===== src/rtl/ysyx_22050854_csr_pkg.sv =====
`timescale 1ns/1ps
// ----------------------------------------------------------------------------
// ysyx_22050854_csr_pkg
// Shared machine-mode CSR definitions used by the trap unit and its neighbours:
//   - CSR addresses (mstatus, mie, mtvec, mepc, mcause, mip)
//   - mstatus field positions (MIE, MPIE, MPP)
//   - mcause values for the machine timer interrupt and ecall from M-mode
//   - trap sequencer state encoding
//   - mstatus rewrite helpers for trap entry and mret
// ----------------------------------------------------------------------------
package ysyx_22050854_csr_pkg;

    localparam int CSR_XLEN = 64;

    localparam logic [11:0] CSR_MSTATUS = 12'h300;
    localparam logic [11:0] CSR_MIE     = 12'h304;
    localparam logic [11:0] CSR_MTVEC   = 12'h305;
    localparam logic [11:0] CSR_MEPC    = 12'h341;
    localparam logic [11:0] CSR_MCAUSE  = 12'h342;
    localparam logic [11:0] CSR_MIP     = 12'h344;

    localparam int MSTATUS_MIE    = 3;
    localparam int MSTATUS_MPIE   = 7;
    localparam int MSTATUS_MPP_LO = 11;
    localparam int MSTATUS_MPP_HI = 12;

    localparam logic [1:0] PRIV_M = 2'b11;

    localparam logic [CSR_XLEN-1:0] CAUSE_MTI     = 64'h8000_0000_0000_0007;
    localparam logic [CSR_XLEN-1:0] CAUSE_ECALL_M = 64'd11;

    typedef enum logic [2:0] {
        ST_IDLE       = 3'd0,
        ST_SAVE       = 3'd1,
        ST_STATUS     = 3'd2,
        ST_RET_STATUS = 3'd3,
        ST_RET_EPC    = 3'd4,
        ST_REDIRECT   = 3'd5
    } trap_state_e;

    // Trap entry: stash MIE into MPIE, disable interrupts, previous mode = M.
    function automatic logic [CSR_XLEN-1:0] mstatus_on_trap(input logic [CSR_XLEN-1:0] old_v);
        logic [CSR_XLEN-1:0] v;
        v                                = old_v;
        v[MSTATUS_MPIE]                  = old_v[MSTATUS_MIE];
        v[MSTATUS_MIE]                   = 1'b0;
        v[MSTATUS_MPP_HI:MSTATUS_MPP_LO] = PRIV_M;
        return v;
    endfunction

    // mret: restore MIE from MPIE, set MPIE, MPP stays M (only M-mode exists).
    function automatic logic [CSR_XLEN-1:0] mstatus_on_mret(input logic [CSR_XLEN-1:0] old_v);
        logic [CSR_XLEN-1:0] v;
        v                                = old_v;
        v[MSTATUS_MIE]                   = old_v[MSTATUS_MPIE];
        v[MSTATUS_MPIE]                  = 1'b1;
        v[MSTATUS_MPP_HI:MSTATUS_MPP_LO] = PRIV_M;
        return v;
    endfunction

endpackage


===== src/rtl/ysyx_22050854_trap_unit.sv =====
`timescale 1ns/1ps
// ----------------------------------------------------------------------------
// ysyx_22050854_trap_unit
// Sequences machine-mode trap entry (timer interrupt, ecall) and mret through
// the CSR file's single read port and two write ports, then issues a one-cycle
// PC redirect to fetch. The pipeline stalls while busy is high.
//
// Ports:
//   clk, rst               clock; asynchronous active-low reset
//   timer_interrupt        level interrupt request from the CSR file
//   commit_pc              PC of the oldest not-yet-retired instruction
//   ecall_valid/mret_valid requests at commit, held until trap_ack
//   csr_ren/raddr/rdata    CSR read port (rdata combinational, same cycle)
//   csr_wen1/waddr1/wdata1 CSR write port 1 (mepc, mstatus)
//   csr_wen2/waddr2/wdata2 CSR write port 2 (mcause)
//   trap_ack               one-cycle pulse when a request is accepted
//   busy                   high in every state except IDLE
//   redirect_valid/pc      one-cycle redirect to the trap vector / mepc
// ----------------------------------------------------------------------------
module ysyx_22050854_trap_unit
    import ysyx_22050854_csr_pkg::*;
#(
    parameter int XLEN    = CSR_XLEN,
    parameter int HOLDOFF = 2
) (
    input  logic            clk,
    input  logic            rst,
    input  logic            timer_interrupt,
    input  logic [XLEN-1:0] commit_pc,
    input  logic            ecall_valid,
    input  logic            mret_valid,
    output logic            csr_ren,
    output logic [11:0]     csr_raddr,
    input  logic [XLEN-1:0] csr_rdata,
    output logic            csr_wen1,
    output logic [11:0]     csr_waddr1,
    output logic [XLEN-1:0] csr_wdata1,
    output logic            csr_wen2,
    output logic [11:0]     csr_waddr2,
    output logic [XLEN-1:0] csr_wdata2,
    output logic            trap_ack,
    output logic            busy,
    output logic            redirect_valid,
    output logic [XLEN-1:0] redirect_pc
);

    localparam int HOLD_W = $clog2(HOLDOFF + 2);

    trap_state_e         state_r;
    logic [HOLD_W-1:0]   holdoff_r;
    logic [XLEN-1:0]     epc_r;
    logic [XLEN-1:0]     cause_r;
    logic [XLEN-1:0]     status_new_r;
    logic [XLEN-1:0]     target_r;

    logic                ren_r;
    logic [11:0]         raddr_r;
    logic                wen1_r;
    logic [11:0]         waddr1_r;
    logic                wen2_r;
    logic [11:0]         waddr2_r;
    logic                ack_r;
    logic                busy_r;
    logic                redirect_r;

    logic                take_irq_s;
    logic                take_trap_s;

    logic [XLEN-1:0]     wdata1_s;
    logic [XLEN-1:0]     wdata2_s;
    logic [XLEN-1:0]     redirect_pc_s;

    // Interrupts wait out the holdoff; ecall shares the trap path with them.
    assign take_irq_s  = timer_interrupt && (holdoff_r == HOLD_W'(0));
    assign take_trap_s = take_irq_s || ecall_valid;

    // Trap sequencer: state, latched trap context and registered control outputs.
    always_ff @(posedge clk or negedge rst) begin
        if (!rst) begin
            state_r      <= ST_IDLE;
            epc_r        <= {XLEN{1'b0}};
            cause_r      <= {XLEN{1'b0}};
            status_new_r <= {XLEN{1'b0}};
            target_r     <= {XLEN{1'b0}};
            ren_r        <= 1'b0;
            raddr_r      <= 12'h000;
            wen1_r       <= 1'b0;
            waddr1_r     <= 12'h000;
            wen2_r       <= 1'b0;
            waddr2_r     <= 12'h000;
            ack_r        <= 1'b0;
            busy_r       <= 1'b0;
            redirect_r   <= 1'b0;
        end else begin
            // Idle values; each state below overrides what it drives next cycle.
            ren_r      <= 1'b0;
            raddr_r    <= 12'h000;
            wen1_r     <= 1'b0;
            waddr1_r   <= 12'h000;
            wen2_r     <= 1'b0;
            waddr2_r   <= 12'h000;
            ack_r      <= 1'b0;
            busy_r     <= 1'b0;
            redirect_r <= 1'b0;
            case (state_r)
                ST_IDLE: begin
                    if (take_trap_s) begin
                        // An interrupt taken alongside an ecall records the ecall PC;
                        // the ecall stays pending and re-executes after return.
                        epc_r    <= commit_pc;
                        cause_r  <= take_irq_s ? CAUSE_MTI : CAUSE_ECALL_M;
                        state_r  <= ST_SAVE;
                        ack_r    <= 1'b1;
                        busy_r   <= 1'b1;
                        wen1_r   <= 1'b1;
                        waddr1_r <= CSR_MEPC;
                        wen2_r   <= 1'b1;
                        waddr2_r <= CSR_MCAUSE;
                        ren_r    <= 1'b1;
                        raddr_r  <= CSR_MSTATUS;
                    end else if (mret_valid) begin
                        state_r  <= ST_RET_STATUS;
                        ack_r    <= 1'b1;
                        busy_r   <= 1'b1;
                        wen1_r   <= 1'b1;
                        waddr1_r <= CSR_MSTATUS;
                        ren_r    <= 1'b1;
                        raddr_r  <= CSR_MSTATUS;
                    end else begin
                        state_r  <= ST_IDLE;
                    end
                end
                ST_SAVE: begin
                    status_new_r <= mstatus_on_trap(csr_rdata);
                    state_r      <= ST_STATUS;
                    busy_r       <= 1'b1;
                    wen1_r       <= 1'b1;
                    waddr1_r     <= CSR_MSTATUS;
                    ren_r        <= 1'b1;
                    raddr_r      <= CSR_MTVEC;
                end
                ST_STATUS: begin
                    // Direct mode only: the mode bits are dropped from mtvec.
                    target_r   <= {csr_rdata[XLEN-1:2], 2'b00};
                    state_r    <= ST_REDIRECT;
                    busy_r     <= 1'b1;
                    redirect_r <= 1'b1;
                end
                ST_RET_STATUS: begin
                    state_r <= ST_RET_EPC;
                    busy_r  <= 1'b1;
                    ren_r   <= 1'b1;
                    raddr_r <= CSR_MEPC;
                end
                ST_RET_EPC: begin
                    target_r   <= csr_rdata;
                    state_r    <= ST_REDIRECT;
                    busy_r     <= 1'b1;
                    redirect_r <= 1'b1;
                end
                ST_REDIRECT: begin
                    state_r <= ST_IDLE;
                end
                default: begin
                    state_r <= ST_IDLE;
                end
            endcase
        end
    end

    // Holdoff: reloaded whenever mstatus is written, then counts down to zero.
    always_ff @(posedge clk or negedge rst) begin
        if (!rst) begin
            holdoff_r <= HOLD_W'(0);
        end else if ((state_r == ST_STATUS) || (state_r == ST_RET_STATUS)) begin
            holdoff_r <= HOLD_W'(HOLDOFF);
        end else if (holdoff_r != HOLD_W'(0)) begin
            holdoff_r <= holdoff_r - HOLD_W'(1);
        end else begin
            holdoff_r <= holdoff_r;
        end
    end

    // Write data and redirect PC, zero whenever the matching enable is low.
    // The mret mstatus update needs the same-cycle read, so it is formed here.
    always_comb begin
        wdata1_s      = {XLEN{1'b0}};
        wdata2_s      = {XLEN{1'b0}};
        redirect_pc_s = {XLEN{1'b0}};
        case (state_r)
            ST_SAVE: begin
                wdata1_s = epc_r;
                wdata2_s = cause_r;
            end
            ST_STATUS: begin
                wdata1_s = status_new_r;
            end
            ST_RET_STATUS: begin
                wdata1_s = mstatus_on_mret(csr_rdata);
            end
            ST_REDIRECT: begin
                redirect_pc_s = target_r;
            end
            default: begin
                wdata1_s = {XLEN{1'b0}};
            end
        endcase
    end

    assign csr_ren        = ren_r;
    assign csr_raddr      = raddr_r;
    assign csr_wen1       = wen1_r;
    assign csr_waddr1     = waddr1_r;
    assign csr_wdata1     = wdata1_s;
    assign csr_wen2       = wen2_r;
    assign csr_waddr2     = waddr2_r;
    assign csr_wdata2     = wdata2_s;
    assign trap_ack       = ack_r;
    assign busy           = busy_r;
    assign redirect_valid = redirect_r;
    assign redirect_pc    = redirect_pc_s;

endmodule


===== config.mk =====
export PLATFORM = asap7
export DESIGN_NAME = ysyx_22050854_trap_unit
export DESIGN_NICKNAME = d
export VERILOG_FILES = /design/src/rtl/ysyx_22050854_csr_pkg.sv /design/src/rtl/ysyx_22050854_trap_unit.sv
export SDC_FILE = /design/constraint.sdc
export NUM_CORES = 1
export LEC_CHECK = 0
export ABC_CLOCK_PERIOD_IN_PS = 840
export BUFFER_PORTS_ARGS = -buffer_cell BUFx2_ASAP7_75t_R
export CAP_MARGIN = 10
export CORE_MARGIN = 1
export CORE_UTILIZATION = 59
export CORNER = TC
export CTS_BUF_LIST = BUFx8_ASAP7_75t_R
export DETAILED_ROUTE_END_ITERATION = 6
export GPL_ROUTABILITY_DRIVEN = 0
export PLACE_DENSITY = 0.89
export SYNTH_ARGS = -nofsm -noshare
export SYNTH_HDL_FRONTEND = slang
export SYNTH_SLANG_ARGS = --single-unit
export TNS_END_PERCENT = 20

===== constraint.sdc =====
# times in ps, capacitances in fF
create_clock -name clk -period 840 [get_ports clk]
set_input_delay 210 -clock clk [delete_from_list [all_inputs] [get_ports clk]]
set_output_delay 210 -clock clk [all_outputs]
set_load 0.5 [all_outputs]

==> qor.yml, run 1 <==
power:
  comb_power_share_pct: 52.2
  p_clk_share_pct: 12.2
  internal_power_mw: 1.00
  pwr_density_cell_nw_per_um2: 8450
  peakVddDrop_v: 0.00392
  switchingPower_mw: 0.665
  seqPwrFrac_pct: 35.6
  p_total_mw: 1.67
  p_sw_share_pct: 39.9
  p_leak_nw: 131
yosys:
  synth_top_cell_area_share_pct: 46.6
  syn_avg_cell_area_um2: 0.134
  synth_area_leader_cell: "DFFASRHQNx1"
  yosys_warnings: 1
  synth.distinct_cells: 29
  synthFlopType: "DFFASRHQNx1"
  synth_seq_area_share_pct: 46.6
  yosys.cell_count.top_type: "AO21x1"
  ys_seq_elements: 207
  synthCells: 1258
  synthTopCellsByArea: "DFFASRHQNx1, AO21x1, NOR2x1, BUFx2, NAND2x1"
  async_reset_ff_share_pct: 100
  synthTopCellsByCount: "AO21x1, DFFASRHQNx1, NOR2x1"
  syn_area_um2: 168
clocking:
  cts_tree: "done"
  clkLatencyLatePin_ps: 81
  numCtsBuffers: 25
  h-tree-depth: 1
  post-cts-setup-buffers: 0
  clk_pin_slew_ps: 15
  post_cts_resized: 0
  clkSinkCount: 207
  cts_buffer_depth: 3
  hold_buffers: 0
  clock-root-buffer: "BUFx8"
worst_setup_path:
  slowest_stage: "DFFASRHQNx1"
  rr_endpoint: "epc_r[46]"
  worstSetupPathType: "reg2out"
  r2r-start: "state_r[1]"
  critical-path-max-stage-delay_ps: 71
  rrSetupSlack_ps: 332
  cp-end-kind: "primary output"
  startpoint_type: "flip-flop"
  path_cells: "BUFx6f > BUFx24 > NAND2x1 > AO21x1 > AOI21x1 > BUFx2"
  rr_worst_depth: 7
  crit_fanout: 70
  crit_required_ps: 630
  cp.arrival_ps: 445
route:
  avgViaCountPerCell: 6.71
  drt-pass1-iter-count: 4
  ant_nets: 0
  wl_per_cell_um: 2.07
  drt_iter0_markers: 248
  drt_wl_total_mm: 3.77
  drc: 0
  vias: 12200
global_route:
  grt_start_max_net_pins: 132
  grt_overflow: 0
  first_global_vias: 11600
  grt_pass1_wl_mm: 5.88
  grt_use_total_pct: 12.5
status:
  failed_checks: "max-slew violations"
  status: "finished with violations"
sta:
  setup_tns_ps: 0
  timing.final.crit_share_pct: 77.9
  fin_ws_ps: 185
  period_minus_slack_ps: 655
  worst_slew_pin_slew_ps: 434
  drv_slew: 73
  fin_worst_skew_ps: 4.98
  relSlewSlack_pct: -35.7
  fmax_ghz: 1.53
  rsz0062_at_grt: "no"
  setup_viol: 0
  hold_viol_final: 0
die:
  dieArea_um2: 357
  ios: 367
  die_w_um: 18.9
  start_util_pct: 59.7
  core_um2: 282
  fp.dieH_um: 18.9
  rows: 62
placed_design:
  dp.cells: 1781
  dp_slack_ps: 283
  port_buffers: 284
  hpwl_mm: 2.64
  postPlaceCellArea_um2: 192
finish:
  instances_no_fill: 1817
  drive_gt1_share_pct: 25.8
  syn_to_final_growth_pct: 17.2
  antennaDiodeCount: 0
  finalInstanceArea_um2: 197
  nNetsFinal: 1818
hold_path:
  holdPathStages: 1
  hold_end: "cause_r[1]"
  worstHoldStart: "cause_r[1]"
  hold_path_class: "reg2reg"
flow_run:
  drv_cap: 0
## final cells by class
| class | instances | area, um2 |
|---|---|---|
| fillers | 1449 | 84.6 |
| flip-flops and latches | 207 | 78.5 |
| multi-input cells | 785 | 71.5 |
| repair buffers | 297 | 22.5 |
| tie cells | 289 | 12.6 |
| clock buffers | 26 | 4.55 |
| inverters | 80 | 3.63 |
| well taps | 124 | 3.62 |
| clock inverters | 9 | 0.452 |
## metrics by stage
stage	utilization (%)	hold WS, ps
after floorplan	-	56.1
after global placement	68.1	58.0
after detailed placement	68.1	58.7
after CTS	69.8	58.6
after global routing	70.0	59.9
final	70.0	58.9
## routing by layer
layer / up-vias / part of all wire [%] / routed length, um / global-route usage (%)
M7: - / 0 / 0 / 0
M6: 0 / 0 / 0 / 0
M5: 0 / 6.6 / 249 / 4.81
M4: 259 / 13 / 484 / 3.88
M3: 1020 / 49 / 1840 / 25.6
M2: 6429 / 32 / 1190 / 27.1
M1: 4479 / - / - / -
## power by group through the flow
stage,sequential (mW),combinational (mW),clock (mW)
2_1_floorplan,0.583,0.750,0
3_3_place_gp,0.597,0.847,0
3_5_place_dp,0.599,0.861,0
4_1_cts,0.593,0.865,0.205
5_1_grt,0.601,0.912,0.215
6_report,0.594,0.870,0.204
## how the worst max path moves through the flow
stage,cells past startpoint,end,slack (ps),startpoint
2_1_floorplan,2,csr_wdata1[0],369,csr_rdata[0]
3_3_place_gp,5,redirect_pc[28],286,state_r[0]
3_5_place_dp,7,epc_r[42],283,timer_interrupt
4_1_cts,5,redirect_pc[30],197,state_r[0]
5_1_grt,4,csr_wdata1[29],187,state_r[2]
6_report,6,csr_wdata1[40],185,state_r[0]
## sequential cells by signal, indices dropped and copies added, names as in the netlist, 2 cells and up
| name | count |
|---|---|
| epc_r | 64 |
| target_r | 64 |
| status_new_r | 62 |
| csr_raddr | 4 |
| cause_r | 3 |
| state_r | 3 |
| holdoff_r | 2 |
## logic make-up after synthesis
kind of cell / after synthesis / synth area share (%)
AOI/OAI and AO/OA: 325 / 18.5
xor gates and xnor gates: 1 / 0.0952
DFF: 207 / 46.6
buffers and inverters: 264 / 10.9
other: 2 / 0.0519
and+or+nand+nor: 459 / 23.9
## cell usage in the layout, fill, tap and decap left out, types with 19 or more instances in the layout
master	count
NAND2x1	131
OR3x1	60
TIEHIx1	207
AO21x1	223
AOI21x1	60
DFFASRHQNx1	207
BUFx2	283
AND2x2	67
INVx1	82
TIELOx1	82
AO21x2	19
NOR2x1	190
BUFx8	26
## worst max-delay path, delay by kind of cell (launching register included)
kind | cells | cell delay [ps]
buffers and inverters | 3 | 133
DFF | 1 | 71
and+or+nand+nor | 1 | 37
AOI/OAI and AO/OA | 2 | 37
Power figures use the tool's default switching activity.
==> run 2, diff against run 1 <==
- ABC_AREA: default -> 1
- ABC_CLOCK_PERIOD_IN_PS: 840 -> 610
- CORE_UTILIZATION: 59 -> 56
- PLACE_DENSITY: 0.89 -> 0.84
- clock period: 840 -> 610 ps (I/O delays scaled with it)
==> qor.yml, run 2 <==
sta:
  period_minus_slack_ps: 605
  hold_ws_ps: 57.7  # -1.20 ps
  fmax_ghz: 1.65
  fin_ws_ps: 5.06  # -180 ps
  relSlewSlack_pct: 6.63  # +42 points
  fin_worst_skew_ps: 5.67  # +0.689 ps
  setup_tns_ps: 0  # unchanged
  setup_viol: 0  # unchanged
  drv_slew: 0  # -100%
  hold_viol_final: 0  # unchanged
  worst_slew_pin_slew_ps: 299  # -135 ps
  timing.final.crit_share_pct: 99.2
  rsz0062_at_grt: "no"
worst_setup_path:
  cp.arrival_ps: 452  # +8 ps
  worstSetupPathType: "reg2out"
  startpoint_type: "flip-flop"
  crit_fanout: 54  # -23%
  crit_required_ps: 458  # -172 ps
  rr_endpoint: "status_new_r[22]"
  rr_worst_depth: 4  # -3
  cp-end-kind: "primary output"
  rrSetupSlack_ps: 137  # -195 ps
  r2r-start: "state_r[1]"
placed_design:
  port_buffers: 284  # unchanged
  dp.cells: 1872  # +5.1%
  dp_slack_ps: 135  # -147 ps
  hpwl_mm: 2.97  # +13%
  postPlaceCellArea_um2: 212  # +10%
global_route:
  grt_util_m4_pct: 4.40  # +0.52 points
  first_global_vias: 12300  # +6.4%
  grt_use_total_pct: 12.2  # -0.26 points
  grtUsagem2_pct: 27.3  # +0.24 points
  grt_pass1_wl_mm: 6.50  # +10%
  m3_usage_pct: 24.6  # -1.1 points
  grt_start_max_net_pins: 93  # -30%
  top_usage_layer: "M2"
  grt_overflow: 0  # unchanged
power:
  p_total_mw: 2.43  # +46%
  peakVddDrop_v: 0.00432  # +10%
  p_leak_nw: 144  # +10%
  pwr_density_cell_nw_per_um2: 11100  # +31%
finish:
  fillers: 1732  # +20%
  syn_to_final_growth_pct: 17.4
  multi_input_area_um2: 87.3  # +22%
  nNetsFinal: 1904  # +4.7%
  layout_common_cells: "NAND2x1, BUFx2, DFFASRHQNx1, TIEHIx1, OAI21x1"
  drive_gt1_share_pct: 23.4  # -2.3 points
  final_util_pct: 66.7  # -3.3 points
  instances_no_fill: 1921  # +5.7%
  finalInstanceArea_um2: 219  # +11%
  top_regs: "epc_r (64), target_r (64), status_new_r (62)"
  seq_area_um2: 78.5  # unchanged
  layout_commonest_cell: "NAND2x1"
  antennaDiodeCount: 0  # unchanged
route:
  drt_wl_total_mm: 4.19  # +11%
  ant_nets: 0  # unchanged
  wl_per_cell_um: 2.18  # +5.2%
  drt-pass1-iter-count: 4  # unchanged
  routedLengthm2_mm: 1.33  # +11%
  drt_iter0_markers: 282  # +14%
  avgViaCountPerCell: 6.71  # about the same
  vias: 12900  # +5.8%
  wl_m3_mm: 2.01  # +9.0%
  wl_m4_um: 615  # +27%
  drc: 0  # unchanged
yosys:
  syn_area_um2: 187  # +11%
  syn_avg_cell_area_um2: 0.140  # +4.9%
  yosys.cell_count.top_type: "NAND2x1"
  synth_seq_area_share_pct: 42.0  # -4.6 points
  synthFlopType: "DFFASRHQNx1"
  ys_seq_elements: 207  # unchanged
  synthTopCellsByCount: "NAND2x1, DFFASRHQNx1, OAI21x1"
  synth_area_leader_cell: "DFFASRHQNx1"
  synth.distinct_cells: 20  # -31%
  yosys_warnings: 1  # unchanged
  synthTopCellsByArea: "DFFASRHQNx1, NAND2x1, NAND3x1, OAI21x1, BUFx2"
  synthCells: 1331  # +5.8%
  async_reset_ff_share_pct: 100  # unchanged
  synth_top_cell_area_share_pct: 42.0  # -4.6 points
clocking:
  h-tree-depth: 1  # unchanged
  cts_tree: "done"
  numCtsBuffers: 26  # +4.0%
  clkLatencyLatePin_ps: 82  # +2 ps
  clock-root-buffer: "BUFx8"
  clkSinkCount: 207  # unchanged
  clk_pin_slew_ps: 15  # about the same
  cts_buffer_depth: 3  # unchanged
  post_cts_resized: 0  # unchanged
die:
  fp.dieH_um: 20.3  # +7.3%
  dieArea_um2: 411  # +15%
  die_w_um: 20.3  # +7.3%
  core_um2: 329  # +17%
  ios: 367  # unchanged
  rows: 67  # +8.1%
  start_util_pct: 56.8  # -2.9 points
flow_run:
  drv_cap: 0  # unchanged
hold_path:
  hold_end: "target_r[25]"
  holdPathStages: 1  # unchanged
  worstHoldStart: "target_r[25]"
  hold_path_class: "reg2reg"
status:
  status: "completed"
run 2: layout make-up:
type,instances,share of cell area (%)
clock buffers,35,2.79
well taps,134,1.78
clock inverters,9,0.219
tie cells,289,5.76
flip-flops and latches,207,35.8
repair buffers,313,11.0
multi-input cells,791,39.8
inverters,143,2.89
run 2: power by group:
part	leakage [nW]	switching [mW]	internal (mW)
Clock	8.74	0.145	0.196
Combinational	99.1	0.775	0.491
Sequential	36.4	0.129	0.694
run 2: worst max path at each step:
stage | from | slack, ps | cells past startpoint | endpoint
5_1_grt | state_r[2] | 4 | 7 | csr_wdata1[22]
4_1_cts | state_r[2] | 46 | 6 | csr_wdata1[37]
6_report | state_r[2] | 5 | 7 | csr_wdata1[22]
3_5_place_dp | state_r[2] | 135 | 6 | csr_wdata1[37]
3_3_place_gp | state_r[2] | 143 | 6 | csr_wdata1[37]
2_1_floorplan | state_r[2] | 214 | 8 | csr_wdata2[63]
run 2: kinds of logic (layout without fill, tap and decap cells):
logic type             after synthesis  count (layout)  synth area share [%]
DFF                                207             207                  42.0
and+or+nand+nor                    525             525                  30.6
buffers and inverters              331             500                  11.3
AOI/OAI and AO/OA                  266             266                  16.1
other                                2             289                0.0468
run 2: worst max-delay path, cell delays in order, from the launching register on:
cell and delay [ps]:
DFFASRHQNx1 78, NAND2x2 42, NOR2x2 19, BUFx6f 32, BUFx24 56, NAND2x1 38
NAND3x1 14, BUFx2 21
run 2: routing by layer:
metal / vias to the layer above / share of wire (%)
M1: 4687 / -
M2: 6869 / 32
M3: 1090 / 48
M4: 245 / 15
M5: 0 / 5.7
M6: 0 / 0
M7: - / 0
run 2: repair_timing:
action / 4_1_cts / 5_1_grt
hold endpoints to repair: 0 / 0
hold buffers: 0 / 0
setup buffers: 0 / 4
endpoints found under the setup margin: 0 / 16
==> run 3, diff against run 2 <==
- ABC_AREA: 1 -> 0
- CORE_UTILIZATION: 56 -> 55
==> qor.yml, run 3 (synthesis gave the netlist of run 1 again) <==
global_route:
  m3_usage_pct: 23.8  # -0.81 points
  first_global_vias: 11700  # -5.1%
  grt_use_total_pct: 12.0  # -0.18 points
  grt_overflow: 0  # unchanged
  grt_pass1_wl_mm: 6.01  # -7.5%
  grt_start_max_net_pins: 132  # +42%
  grtUsagem2_pct: 27.7  # +0.44 points
  top_usage_layer: "M2"
  grt_util_m4_pct: 3.94  # -0.46 points
sta:
  worst_slew_pin_slew_ps: 335  # +36.1 ps
  period_minus_slack_ps: 576  # -28.9 ps
  fin_worst_skew_ps: 5.64  # -0.0241 ps
  fmax_ghz: 1.74  # +5.0%
  setup_viol: 0  # unchanged
  hold_viol_final: 0  # unchanged
  rsz0062_at_grt: "no"
  drv_slew: 26  # +26
  timing.final.crit_share_pct: 94.4  # -4.7 points
  fin_ws_ps: 33.9  # +28.9 ps
  setup_tns_ps: 0  # unchanged
  relSlewSlack_pct: -4.66  # -11 points
die:
  fp.dieH_um: 19.5  # -3.8%
  ios: 367  # unchanged
  core_um2: 301  # -8.4%
  start_util_pct: 55.9  # -0.92 points
  rows: 64  # -4.5%
  dieArea_um2: 380  # -7.5%
  die_w_um: 19.5  # -3.8%
flow_run:
  drv_cap: 0  # unchanged
finish:
  instances_no_fill: 1838  # -4.3%
  antennaDiodeCount: 0  # unchanged
  fillers: 1630  # -5.9%
  drive_gt1_share_pct: 26.3  # +2.8 points
  syn_to_final_growth_pct: 18.4
  layout_common_cells: "BUFx2, AO21x1, DFFASRHQNx1, TIEHIx1, NOR2x1"
  layout_commonest_cell: "BUFx2"
  nNetsFinal: 1825  # -4.1%
  finalInstanceArea_um2: 199  # -9.2%
  top_regs: "epc_r (64), target_r (64), status_new_r (62)"
power:
  pwr_density_cell_nw_per_um2: 11800  # +6.3%
  p_leak_nw: 133  # -7.4%
  peakVddDrop_v: 0.00469  # +8.4%
placed_design:
  postPlaceCellArea_um2: 193  # -8.9%
  port_buffers: 284  # unchanged
  dp_slack_ps: 136  # +0.844 ps
  hpwl_mm: 2.71  # -8.7%
  dp.cells: 1792  # -4.3%
worst_setup_path:
  crit_required_ps: 458  # about the same
  rr_endpoint: "epc_r[54]"
  rrSetupSlack_ps: 90  # -47 ps
  rr_worst_depth: 7  # +3
  worstSetupPathType: "reg2out"
  startpoint_type: "flip-flop"
  cp.arrival_ps: 424  # -29 ps
  cp-end-kind: "primary output"
  crit_fanout: 131  # +140%
  r2r-start: "state_r[0]"
hold_path:
  hold_end: "status_new_r[12]"
  holdPathStages: 1  # unchanged
  hold_path_class: "reg2reg"
  worstHoldStart: "status_new_r[12]"
route:
  drt_iter0_markers: 253  # -10%
  drc: 0  # unchanged
  drt-pass1-iter-count: 4  # unchanged
  wl_per_cell_um: 2.12  # -2.6%
  avgViaCountPerCell: 6.75  # +0.62%
  vias: 12400  # -3.7%
  drt_wl_total_mm: 3.90  # -6.8%
  ant_nets: 0  # unchanged
clocking:
  numCtsBuffers: 26  # unchanged
  clock-root-buffer: "BUFx8"
  cts_buffer_depth: 3  # unchanged
  h-tree-depth: 1  # unchanged
  clkSinkCount: 207  # unchanged
  post-cts-setup-buffers: 0  # unchanged
  hold_buffers: 0  # unchanged
  clkLatencyLatePin_ps: 82  # about the same
  cts_tree: "done"
  post_cts_resized: 0  # unchanged
  clk_pin_slew_ps: 15  # about the same
status:
  failed_checks: "max-slew violations"
  status: "finished with violations"
==> run 3: changes by cell type in the layout (fill, tap and decap cells not counted), sizes merged, moves of 56 or more <==
cell   change
AO21     +239
OAI21    -194
NAND2    -162
NAND3    -154
NOR2     +115
AND2      +66
OR3       +60
INV       -57
AOI21     +56
==> run 3: power breakdown <==
part           switching (mW)  internal (mW)
logic                   0.654          0.553
registers               0.133          0.684
clock network           0.146          0.177
==> run 3: area by class of cell <==
| class | count | area, um2 | share of cell area, % |
|---|---|---|---|
| clock buffer | 31 | 5.42 | 2.72 |
| clock inverter | 15 | 0.773 | 0.388 |
| inverter | 80 | 3.63 | 1.82 |
| multi-input combinational | 785 | 71.5 | 35.9 |
| sequential | 207 | 78.5 | 39.4 |
| tap | 128 | 3.73 | 1.87 |
| tie | 289 | 12.6 | 6.34 |
| timing repair buffer | 303 | 23.1 | 11.6 |
==> run 3: metal layers <==
metal,wire length [um],vias to the layer above
M1,-,4503
M2,1330,6603
M3,1840,1056
M4,519,244
M5,214,2
M6,0,2
M7,0,-
==> run 3: worst max path at each step <==
stage                               start  slack, ps  depth (start not counted)         endpoint
after floorplan                state_r[0]        232                          5  redirect_pc[10]
after global placement    timer_interrupt        140                          7        epc_r[52]
after detailed placement  timer_interrupt        136                          7        epc_r[49]
after CTS                      state_r[2]         51                          4   csr_wdata1[54]
after global routing           state_r[2]         34                          4   csr_wdata1[40]
final                          state_r[0]         34                          5   csr_wdata1[62]
==> run 3: critical path: stages, from the launching register on <==
cell and delay [ps]:
DFFASRHQNx1 71, BUFx10 42, NAND2x1 58, AO21x1 28
AOI21x1 13, BUFx2 28
==> run 3: through the flow <==
stage                     hold slack [ps]  power, mW  utilization, %
after floorplan                      56.1       1.83               -
after global placement               59.0       2.00            64.1
after detailed placement             58.8       2.02            64.1
after CTS                            59.6       2.34            66.1
after global routing                 61.2       2.43            66.1
final                                60.6       2.35            66.1
